==> src/rtl/mem_stage.sv <==
// Memory pipeline stage: issues one d_cache request at a time, stalls execute
// until the response (or a timeout), then hands a registered result to writeback.
package nand_cpu_pkg;
    typedef enum logic {LOAD = 1'b0, STORE = 1'b1} MemOp;
endpackage

module mem_stage #(
    parameter int REG_W   = 4,
    parameter int TIMEOUT = 255
) (
    input  logic                clk,
    input  logic                n_rst,
    input  logic                ex_valid,
    input  logic                ex_mem_access,
    input  nand_cpu_pkg::MemOp  ex_mem_op,
    input  logic [15:0]         ex_address,
    input  logic [15:0]         ex_data,
    input  logic [REG_W-1:0]    ex_dest,
    input  logic                ex_wb_en,
    input  logic                flush,
    output logic                stall,
    output logic                dc_valid,
    output logic                dc_mem_access,
    output logic [15:0]         dc_address,
    output nand_cpu_pkg::MemOp  dc_mem_op,
    output logic [15:0]         dc_data,
    input  logic                dc_resp_valid,
    input  logic [15:0]         dc_resp_data,
    output logic                wb_valid,
    output logic                wb_en,
    output logic [REG_W-1:0]    wb_dest,
    output logic [15:0]         wb_data,
    output logic                mem_fault
);
    import nand_cpu_pkg::*;

    localparam int CNT_W = $clog2(TIMEOUT + 1);
    localparam logic [CNT_W-1:0] CNT_MAX = CNT_W'(TIMEOUT);

    typedef enum logic {IDLE, WAIT} state_t;

    // Writeback side of the outstanding request; the cache side lives in dc_*.
    typedef struct packed {
        logic [REG_W-1:0] dest;
        logic             wb_en;
    } req_t;

    state_t           state;
    req_t             req;
    logic [CNT_W-1:0] cnt;
    logic             kill;

    // Released in the response cycle so execute can present the next op to IDLE.
    assign stall = (state == WAIT) && !dc_resp_valid;

    always_ff @(posedge clk) begin
        if (!n_rst) begin
            state         <= IDLE;
            req           <= '0;
            cnt           <= '0;
            kill          <= 1'b0;
            dc_valid      <= 1'b0;
            dc_mem_access <= 1'b0;
            dc_address    <= '0;
            dc_mem_op     <= LOAD;
            dc_data       <= '0;
            wb_valid      <= 1'b0;
            wb_en         <= 1'b0;
            wb_dest       <= '0;
            wb_data       <= '0;
            mem_fault     <= 1'b0;
        end else begin
            wb_valid <= 1'b0;
            wb_en    <= 1'b0;
            case (state)
                IDLE: begin
                    if (ex_valid && !flush) begin
                        if (!ex_mem_access) begin
                            wb_valid <= 1'b1;
                            wb_en    <= ex_wb_en;
                            wb_dest  <= ex_dest;
                            wb_data  <= ex_data;
                        end else begin
                            dc_valid      <= 1'b1;
                            dc_mem_access <= 1'b1;
                            dc_address    <= ex_address;
                            dc_mem_op     <= ex_mem_op;
                            dc_data       <= ex_data;
                            req.dest      <= ex_dest;
                            req.wb_en     <= ex_wb_en;
                            cnt           <= '0;
                            kill          <= 1'b0;
                            state         <= WAIT;
                        end
                    end
                end
                WAIT: begin
                    if (dc_resp_valid) begin
                        state    <= IDLE;
                        dc_valid <= 1'b0;
                        kill     <= 1'b0;
                        // A flush arriving with the response still squashes the result.
                        if (!(kill || flush)) begin
                            wb_valid <= 1'b1;
                            wb_dest  <= req.dest;
                            if (dc_mem_op == LOAD) begin
                                wb_data <= dc_resp_data;
                                wb_en   <= req.wb_en;
                            end else begin
                                wb_data <= '0;
                            end
                        end
                    end else if (cnt == CNT_MAX) begin
                        state     <= IDLE;
                        dc_valid  <= 1'b0;
                        kill      <= 1'b0;
                        mem_fault <= 1'b1;
                    end else begin
                        if (cnt != CNT_MAX) cnt <= cnt + 1'b1;
                        // The request keeps going so a store still commits.
                        if (flush) kill <= 1'b1;
                    end
                end
                default: state <= IDLE;
            endcase
        end
    end
endmodule

==> config.mk <==
export PLATFORM = ihp-sg13g2
export DESIGN_NAME = mem_stage
export DESIGN_NICKNAME = d
export VERILOG_FILES = /design/src/rtl/mem_stage.sv
export SDC_FILE = /design/constraint.sdc
export NUM_CORES = 1
export LEC_CHECK = 0
export BUFFER_PORTS_ARGS = -buffer_cell sg13g2_buf_2
export CORE_ASPECT_RATIO = 2
export CORE_MARGIN = 20
export CORE_UTILIZATION = 48
export DETAILED_ROUTE_END_ITERATION = 16
export PLACE_DENSITY = 0.81
export SYNTH_ARGS = -nofsm -noshare
export SYNTH_HDL_FRONTEND = slang
export SYNTH_SLANG_ARGS = --single-unit
==> constraint.sdc <==
create_clock -name clk -period 0.85 [get_ports clk]
set_input_delay 0.17 -clock clk [delete_from_list [all_inputs] [get_ports clk]]
set_output_delay 0.17 -clock clk [all_outputs]
set_load 0.02 [all_outputs]
---- Word-level counts from Yosys, hierarchy flattened ----
Cells that the tools add are included.
cells by class
  add/subtract/negate cells ............... 1
  eq/ne operators ......................... 12
  mux-type cells .......................... 44
  bitwise gates (word level) .............. 2
  reduce and logical (&&, ||, !) cells .... 11
operators by type and width
  operator               count
  $mux W16               5
  $mux W8                5
  $pmux W16 S2           1
  $mux W1                22
  $mux W4                4
  $pmux W8 S2            1
  $ne A2 B2 Y1 const B   7
  $reduce_and A3 Y1      4
  $pmux W1 S2            5
  $add A8 B1 Y8 const B  1
  $eq A8 B8 Y1 const B   1
  $ne A8 B8 Y1 const B   1
  $pmux W4 S2            1
  $reduce_and A5 Y1      1
  $ne A4 B3 Y1 const B   1
  $reduce_and A4 Y1      1
  $ne A3 B2 Y1 const B   1
  $logic_and A1 B1 Y1    2
  $logic_not A1 Y1       2
  $ne A2 B1 Y1 const B   1
  $not A1 Y1             2
  $logic_or A1 B1 Y1     1
word-level totals
  bits in registers ....................... 73
  input port bits ......................... 60
  output and inout port bits .............. 59

---- Logic depth before layout (Yosys ltp) ----
Gate-level depths: netlist of run 1.
  word-level depth ........................ 5
  depth in mapped cells ................... 7

---- Worst setup path before layout of run 1 ----
OpenSTA, ideal clock, no wires.
  path type ............................... reg-to-reg
  start point ............................. reg state
  end point ............................... reg wb_data[10]
  arrival time ............................ 0.794 ns
  slack ................................... -0.072 ns
  cell stages (with the launch flop) ...... 7
  path buffers ............................ 2
  period minus slack after synthesis ...... 0.922 ns
  cell sequence ........................... dfrbpq_1 buf_8 nor2b_2 buf_2 a22oi_1 or3_1 a21oi_1
on the way
  cells in the longest elaborated chain, start to end .. 3
  elaborated cells between the ends (all ways) .. 7
ends and longest elaborated chain
  element                      RTL line  text
  start, declared              48        state_t state;
  start signal, assigned       58        state <= IDLE;
  start signal, assigned       93        state <= WAIT;
  start signal, assigned       99        state <= IDLE;
  $not A1 Y1 (no line)         -
  $ne A2 B2 Y1 (no line)       -
  $reduce_and A4 Y1 (no line)  -
  end signal, assigned         82        wb_data <= ex_data;
  end signal, assigned         107       wb_data <= dc_resp_data;
  end, declared                32        output logic [15:0] wb_data,
Several ways; a longest one is shown, not always the timed one.
A chain may end at the register's enable or synchronous reset.

---- Worst setup path in the final report of run 1 ----
  start point ............................. reg state
  end point ............................... reg wb_data[8]
The elaborated chain is that of the path after synthesis.

==> flow_summary.toml, run 1 <==
[timing]
min_period_ns = 1.09
final-hold-violation-count = 0
drv_fanout = 1
setup_ws_ns = -0.240
hold_ws_ns = 0.0430
setup_viol = 74
rsz0062_at_grt = "true"
clock_skew_ns = 0.00925
worstMarginPinSlew_ns = 0.187
fmax_ghz = 0.917
drv_slew = 0
slew_headroom_pct = 92.6
period_share_pct = 128

[clock_network]
path_clk_slew_ns = 0.03
clk_latency_ns = 0.30
numCtsBuffers = 17
cts_tree = "built"
cts-root-buf = "buf_8"
cts.sinks = 73
h-tree-depth = 4
clock_path_buffers = 2

[critical_path]
cp-start-kind = "register"
crit_required_ns = 1.02
crit_type = "reg -> reg"
critPathCaptureType = "register"
cp_max_fo = 8
arrival_ns = 1.26

[synthesis]
avgSynthCellArea_um2 = 18.0
ys_seq_elements = 73
yosysUniqueCellTypes = 32
yosys_warnings = 1
seq_area_frac_synth_pct = 52.8
synthCells = 377
syn-cell-area_um2 = 6780

[floorplanning]
die_w_um = 124
rows = 43
io_pins = 119
core_area_um2 = 13600
start_util_pct = 49.9
well_tap_count = 0
dieHeight_um = 208
die-area_um2 = 25800

[global_route]
gr-total-overflow = 0
grt_max_degree = 17
grt_pass1_vias = 3732
antenna_found_initial = 0
grt_pass1_wl_um = 27000
grt_usage_pct = 9.77

[routing]
wire_per_inst_um = 27.5
routed_wl_um = 18400
drc = 0
metal3WireLength_um = 6730
dr.first_iter.drc_count = 347
post_drt_via_cell_ratio = 5.58
via_count = 3736
dr_wl_metal4_um = 1060
wl_metal2_um = 10600
drt_pass1_iterations = 4
ant_nets = 0

[layout]
nets = 717
final_util_pct = 76.9
antenna_cells = 0
synthToLayoutAreaGrowth_pct = 54.1
drive_gt1_share_pct = 45.7
nFillCells = 555
multiInputGateArea_um2 = 2930
register_area_um2 = 3590
stdcell_count = 669

[run_status]
violations = "max-fanout violations, negative setup slack"
status = "finished with violations"

[flow_run]
drv_cap = 0

[pwr]
vdd_ir_drop_max_v = 0.0147
p_leak_uw = 0.292
p_per_area_nw_per_um2 = 940

[placed_design]
dp_cells = 619
port-buffer-count = 118
preCtsSetupSlack_ns = -0.201
dpl.hpwl_um = 13600
gp_congestion = 0.559

[min_path]
min_path_type = "in -> reg"
final cells by class:
class	instances	area share, %
multi-input cells	264	28.1
tie cells	73	5.07
inverters	9	0.556
repair buffers	219	23.9
clock buffers	24	7.66
flip-flops and latches	73	34.3
clock inverters	7	0.365
per-stage QoR:
step / setup TNS (ns) / total power (uW) / instance area (um2)
3_5_place_dp: -10.56 / 5580 / 8930
2_1_floorplan: -2.67 / 5240 / 7390
6_report: -11.05 / 9820 / 10400
3_3_place_gp: -8.40 / 5560 / 8930
5_1_grt: -14.79 / 10100 / 10400
4_1_cts: -5.73 / 9810 / 10400
synthesized netlist by cell type, drive strengths merged:
cell / number / area (um2)
nor2: 2 / 18.1
nor3: 12 / 109
or3: 16 / 203
or4: 1 / 14.5
nand4: 2 / 21.8
a22oi: 17 / 184
tiehi: 1 / 7.26
inv: 9 / 52.6
buf: 30 / 356
and4: 2 / 29.0
a21oi: 72 / 860
and3: 2 / 25.4
nand2b: 6 / 54.4
dfrbpq: 73 / 3580
a221oi: 1 / 14.5
nand3: 8 / 72.6
and2: 4 / 36.3
mux2: 6 / 109
nand2: 82 / 733
nand3b: 1 / 12.7
nor2b: 4 / 39.9
a21o: 3 / 38.1
o21ai: 23 / 209
registers in the layout (all words and copies together), names as in the netlist, 4 cells and up:
signal / flops
dc_data: 16
cnt: 8
wb_dest: 4
dc_address: 16
wb_data: 16
req: 5
cell usage in the layout, fill, tap and decap left out, drive strengths merged, types with 3 or more instances in the layout:
cell type | synthesis | routed
inv | 9 | 16
and2 | 4 | 4
o21ai | 23 | 23
a21oi | 72 | 72
nor3 | 12 | 12
mux2 | 6 | 6
nor2b | 4 | 4
nand2b | 6 | 6
dfrbpq | 73 | 73
nand2 | 82 | 82
tiehi | 1 | 73
a22oi | 17 | 17
nand3 | 8 | 8
or3 | 16 | 16
buf | 30 | 242
a21o | 3 | 3
final timing paths:
path | from | to | slack, ns | cells after the start
setup reg to reg | state$_SDFF_PN0_ | wb_data[8]$_SDFFE_PN0P_ | -0.24 | 8
setup / recovery | state$_SDFF_PN0_ | wb_data[8]$_SDFFE_PN0P_ | -0.24 | 8
hold reg to reg | dc_address[11]$_SDFFE_PN0P_ | dc_address[11]$_SDFFE_PN0P_ | 0.30 | 2
hold / removal | ex_address[13] | dc_address[13]$_SDFFE_PN0P_ | 0.04 | 3
critical path, stage by stage (launching register included):
cell and delay [ns]:
dfrbpq_2 0.19, buf_8 0.09, nor2b_2 0.07, a22oi_1 0.11, buf_1 0.10, buf_8 0.09
buf_8 0.08, or3_1 0.16, a21oi_2 0.07
logic make-up after synthesis:
| kind of cell | synth area share (%) |
|---|---|
| AOI/OAI and AO/OA | 19.3 |
| buffers and inverters | 6.02 |
| DFF | 52.8 |
| muxes | 1.61 |
| other | 0.107 |
| and+or+nand+nor | 20.2 |
what timing repair did:
action / 4_1_cts / 5_1_grt
endpoints found under the hold margin: 0 / 1
endpoints found under the setup margin: 74 / 74
pin swaps: 26 / 24
hold buffers: 0 / 1
setup buffers: 16 / 12
resized for setup: 52 / 16
layer usage:
layer   GRT usage, %  share of wire (%)
Metal2          28.5                 58
Metal3          12.5                 37
Metal4         0.351                5.8
Metal5        0.0138                  0
report_power, final:
group	internal [uW]	switching [uW]
combinational	386	454
clock	2930	1220
sequential	4790	39.1
Power figures use the tool's default switching activity.
==> run 2: changes to the inputs <==
MAX_ROUTING_LAYER = Metal4   (was not set)
REMOVE_ABC_BUFFERS = 1   (was not set)
==> flow_summary.toml, run 2 (synthesis results as in run 1) <==
[critical_path]
ff2ff_setup_slack_ns = -0.20
arrival_ns = 0.90
r2r_cells = 8
worstSetupStartpoint = "state$_SDFF_PN0_"
cp_max_fo = 6
critPathCaptureType = "output port"
cp-endpoint = "stall"
reg2reg_to = "wb_data[15]$_SDFFE_PN0P_"
cp-start-kind = "register"
crit_required_ns = 0.68
crit_type = "reg -> out"
r2r-start = "state$_SDFF_PN0_"

[routing]
dr_wl_metal4_um = 959
drt_pass1_iterations = 4
metal3WireLength_um = 6140
routed_wl_um = 18100
via_count = 3789
dr.first_iter.drc_count = 213
drc = 0
wire_per_inst_um = 26.7
wl_metal2_um = 11000
ant_nets = 0
post_drt_via_cell_ratio = 5.59

[clock_network]
clk_latency_ns = 0.30
cts-root-buf = "buf_8"
clock_path_buffers = 2
cts.sinks = 73
numCtsBuffers = 17
cts_tree = "built"
h-tree-depth = 4
path_clk_slew_ns = 0.03
cts-hold-fix-buffers = 0

[global_route]
grt_usage_pct = 13.5
antenna_found_initial = 0
grt_pass1_vias = 3673
grt_pass1_wl_um = 26700
gr-total-overflow = 0
grt_max_degree = 17

[timing]
hold_ws_ns = 0.0403
tns_ns = -9.15
fmax_ghz = 0.936
setup_ws_ns = -0.219
drv_fanout = 1
period_share_pct = 126
rsz0062_at_grt = "true"
final-hold-violation-count = 0
drv_slew = 0
worstMarginPinSlew_ns = 0.182
min_period_ns = 1.07
clock_skew_ns = 0.00672
slew_headroom_pct = 92.7
setup_viol = 72

[pwr]
p_comb_share_pct = 8.6
vdd_ir_drop_max_v = 0.0160
p_leak_uw = 0.293
internal_power_uw = 8000
seqPwrFrac_pct = 49.9
power_switching_uw = 1670
clockPowerShare_pct = 41.5
p_per_area_nw_per_um2 = 932
power.share.switching_pct = 17.3

[layout]
final_util_pct = 76.5
nFillCells = 566
multiInputGateArea_um2 = 2910
drive_gt1_share_pct = 44.2
register_area_um2 = 3580
nets = 733
synthToLayoutAreaGrowth_pct = 53.2
antenna_cells = 0
final_cell_mix = "138 x buf_2, 73 x tiehi, 70 x dfrbpq_1, 63 x buf_1, 49 x nand2_2"
layout_commonest_cell = "buf_2"
largestRegisters = "dc_address: 16 flops, dc_data: 16 flops, wb_data: 16 flops"

[flow_run]
drv_cap = 0

[floorplanning]
rows = 43
die_w_um = 124
start_util_pct = 49.9
die-area_um2 = 25800
dieHeight_um = 208
core_area_um2 = 13600
io_pins = 119
well_tap_count = 0

[placed_design]
port-buffer-count = 118
dpl.hpwl_um = 13600
gp_congestion = 0.686
preCtsSetupSlack_ns = -0.241

[min_path]
min_path_type = "in -> reg"

[run_status]
violations = "max-fanout violations, negative setup slack"
status = "finished with violations"
run 2: changes by cell type in the layout (fill, tap and decap cells not counted), sizes merged:
cell / previous run / this run
dlygate4sd3: 1 / 0
buf: 242 / 252
run 2: worst max-delay path, cell delays in order, from the launching register on:
cell and delay (ns):
dfrbpq_2 0.21, nand2b_1 0.10, buf_1 0.10, inv_2 0.05
buf_8 0.08, buf_8 0.07
run 2: routing by layer:
metal	up-vias	track usage [%]	part of all wire [%]
Metal2	1731	29.8	61
Metal3	163	11.1	34
Metal1	1895	-	-
Metal5	-	-	0
Metal4	0	0.629	5.3
run 2: worst min path at each step:
stage	cells after the start	startpoint	to	slack, ns
3_3_place_gp	2	mem_fault$_SDFFE_PN0P_	mem_fault$_SDFFE_PN0P_	0.28
5_1_grt	3	ex_address[15]	dc_address[15]$_SDFFE_PN0P_	0.02
3_5_place_dp	2	wb_dest[2]$_SDFFE_PN0P_	wb_dest[2]$_SDFFE_PN0P_	0.29
6_report	3	ex_address[15]	dc_address[15]$_SDFFE_PN0P_	0.04
4_1_cts	3	ex_address[15]	dc_address[15]$_SDFFE_PN0P_	0.02
2_1_floorplan	1	flush	wb_valid$_SDFF_PN0_	0.23
run 2: what timing repair did:
action                                  4_1_cts  5_1_grt
resized for setup                            45       26
endpoints found under the setup margin       74       74
pin swaps                                    10        5
endpoints found under the hold margin         0        0
setup buffers                                19        2
run 2: metrics by stage:
step	instances	cell area [um2]	power, uW
floorplan	419	6940	5170
global placement	635	9050	5570
detailed placement	635	9050	5590
CTS	677	10200	9670
global route	678	10400	9930
finish	678	10400	9680
run 2: final cells by class:
type,instances,area share [%]
sequential,73,34.5
clock buffer,17,7.22
inverter,9,0.559
clock inverter,7,0.367
timing repair buffer,235,24.2
tie,73,5.10
multi-input combinational,264,28.0
run 2: power groups by stage:
| stage | Combinational (uW) | Clock (uW) | Sequential, uW |
|---|---|---|---|
| 2_1_floorplan | 255 | 0 | 4910 |
| 3_3_place_gp | 706 | 0 | 4860 |
| 3_5_place_dp | 726 | 0 | 4860 |
| 4_1_cts | 789 | 4060 | 4820 |
| 5_1_grt | 893 | 4210 | 4830 |
| 6_report | 831 | 4020 | 4830 |
==> run 3: changes to the inputs <==
CORE_ASPECT_RATIO = 1.2   (was 2)
==> flow_summary.toml, run 3 (synthesis results as in run 1) <==
[flow_run]
drv_cap = 0

[timing]
drv_slew = 0
fmax_ghz = 0.882
worstMarginPinSlew_ns = 0.246
hold_ws_ns = 0.0193
min_period_ns = 1.13
rsz0062_at_grt = "true"
setup_viol = 74
final-hold-violation-count = 0
slew_headroom_pct = 90.2
setup_ws_ns = -0.284
period_share_pct = 133
drv_fanout = 1
clock_skew_ns = 0.00483

[pwr]
p_per_area_nw_per_um2 = 742
clockPowerShare_pct = 29.4
power_switching_uw = 1550
vdd_ir_drop_max_v = 0.0200
p_leak_uw = 0.275
seqPwrFrac_pct = 58.1
p_comb_share_pct = 12.5
internal_power_uw = 6790
power.share.switching_pct = 18.6

[layout]
synthToLayoutAreaGrowth_pct = 65.9
design_area_um2 = 11200
drive_gt1_share_pct = 53.1
nFillCells = 413
antenna_cells = 0
register_area_um2 = 3630
layout_commonest_cell = "buf_2"
nets = 752
final_cell_mix = "104 x buf_2, 73 x nand2_2, 73 x tiehi, 70 x buf_8, 54 x a21oi_2"
final_util_pct = 83.5
multiInputGateArea_um2 = 3090
largestRegisters = "dc_address: 16 flops, dc_data: 16 flops, wb_data: 16 flops"

[floorplanning]
dieHeight_um = 170
rows = 33
start_util_pct = 50.3
io_pins = 119
core_area_um2 = 13500
well_tap_count = 0
die_w_um = 148
die-area_um2 = 25300

[global_route]
grt_pass1_wl_um = 25900
use_metal2_pct = 26.9
grt-busiest-layer = "Metal2"
metal4_usage_pct = 0.331
antenna_found_initial = 0
grt_usage_pct = 12.8
gr-total-overflow = 0
grt_pass1_vias = 3837
use_metal3_pct = 11.6
grt_max_degree = 17

[placed_design]
gp_congestion = 0.655
port-buffer-count = 118
place_area_um2 = 8970
dpl.hpwl_um = 12600

[critical_path]
slowest_stage = "dfrbpq_2"
r2r_cells = 7
path_depth = 7
critPathCaptureType = "register"
crit_required_ns = 1.04
path_cells = "buf_8, buf_8, nor2b_2, buf_8, a22oi_1, or3_1, a21oi_1"
cp_common_cell = "buf_8"
cp_num_buf_inv = 3
r2r-start = "state$_SDFF_PN0_"
slowest_delay_ns = 0.20
cp-start-kind = "register"
cpLargestDelayFamily = "simple AND/OR/NAND/NOR gates"
arrival_ns = 1.32
cp_max_fo = 8
worstSetupStartpoint = "state$_SDFF_PN0_"
reg2reg_to = "wb_data[5]$_SDFFE_PN0P_"
ff2ff_setup_slack_ns = -0.28
crit_type = "reg -> reg"

[routing]
wl_metal2_um = 11100
via_count = 3980
dr_wl_metal4_um = 1930
drt_pass1_iterations = 4
dr.first_iter.drc_count = 307
metal3WireLength_um = 6770
ant_nets = 0
wire_per_inst_um = 28.4
drc = 0
routed_wl_um = 19800
post_drt_via_cell_ratio = 5.71

[min_path]
whs_path_depth = 3
min_path_type = "in -> reg"
worstHoldEndpoint = "dc_data[12]$_SDFFE_PN0P_"
min_from = "ex_data[12]"

[run_status]
status = "finished with violations"
violations = "max-fanout violations, negative setup slack"

[clock_network]
cts.sinks = 73
numCtsBuffers = 17
path_clk_slew_ns = 0.04
h-tree-depth = 4
cts-root-buf = "buf_4"
clock_path_buffers = 2
clk_latency_ns = 0.34
cts_tree = "built"
## run 3: worst max path at each step
stage | to | slack (ns)
6_report | wb_data[5]$_SDFFE_PN0P_ | -0.28
5_1_grt | wb_data[5]$_SDFFE_PN0P_ | -0.34
4_1_cts | stall | -0.22
3_5_place_dp | wb_dest[1]$_SDFFE_PN0P_ | -0.26
3_3_place_gp | wb_dest[1]$_SDFFE_PN0P_ | -0.18
2_1_floorplan | wb_data[0]$_SDFFE_PN0P_ | -0.76
## run 3: timing repair
action | in CTS | in global routing
hold buffers | 22 | 9
setup endpoints to repair | 73 | 103
cloned | 0 | 0
setup buffers | 15 | 5
pin swaps | 53 | 15
hold endpoints to repair | 22 | 9
resized for setup | 88 | 88
## run 3: cell type report
| class | instances | area share (%) |
|---|---|---|
| multi-input cells | 264 | 27.5 |
| tie cells | 73 | 4.71 |
| flip-flops and latches | 73 | 32.3 |
| clock inverters | 7 | 0.339 |
| repair buffers | 254 | 31.1 |
| inverters | 9 | 0.581 |
| clock buffers | 17 | 3.49 |
## run 3: power groups by stage
stage	combinational [uW]	clock [uW]	sequential [uW]
after floorplan	255	0	4910
after detailed placement	715	0	4860
final	1040	2450	4850
after global routing	1110	2600	4850
after CTS	876	2440	4820
after global placement	699	0	4860
## run 3: tightest hold or removal path, stage by stage
cell and delay, ns:
buf_2 0.07, nand2_2 0.04, a21oi_2 0.05
## run 3: stage by stage
stage | cells | setup TNS (ns) | power, uW | worst slack [ns]
floorplan | 419 | -46.19 | 5170 | -0.763
finish | 697 | -12.31 | 8340 | -0.284
global route | 697 | -15.35 | 8550 | -0.345
detailed placement | 622 | -12.30 | 5570 | -0.263
CTS | 683 | -7.92 | 8140 | -0.220
global placement | 622 | -9.91 | 5560 | -0.181
## run 3: layer usage
metal	up-vias	share of wire [%]
Metal5	-	0
Metal4	0	9.8
Metal3	194	34
Metal2	1863	56
Metal1	1923	-
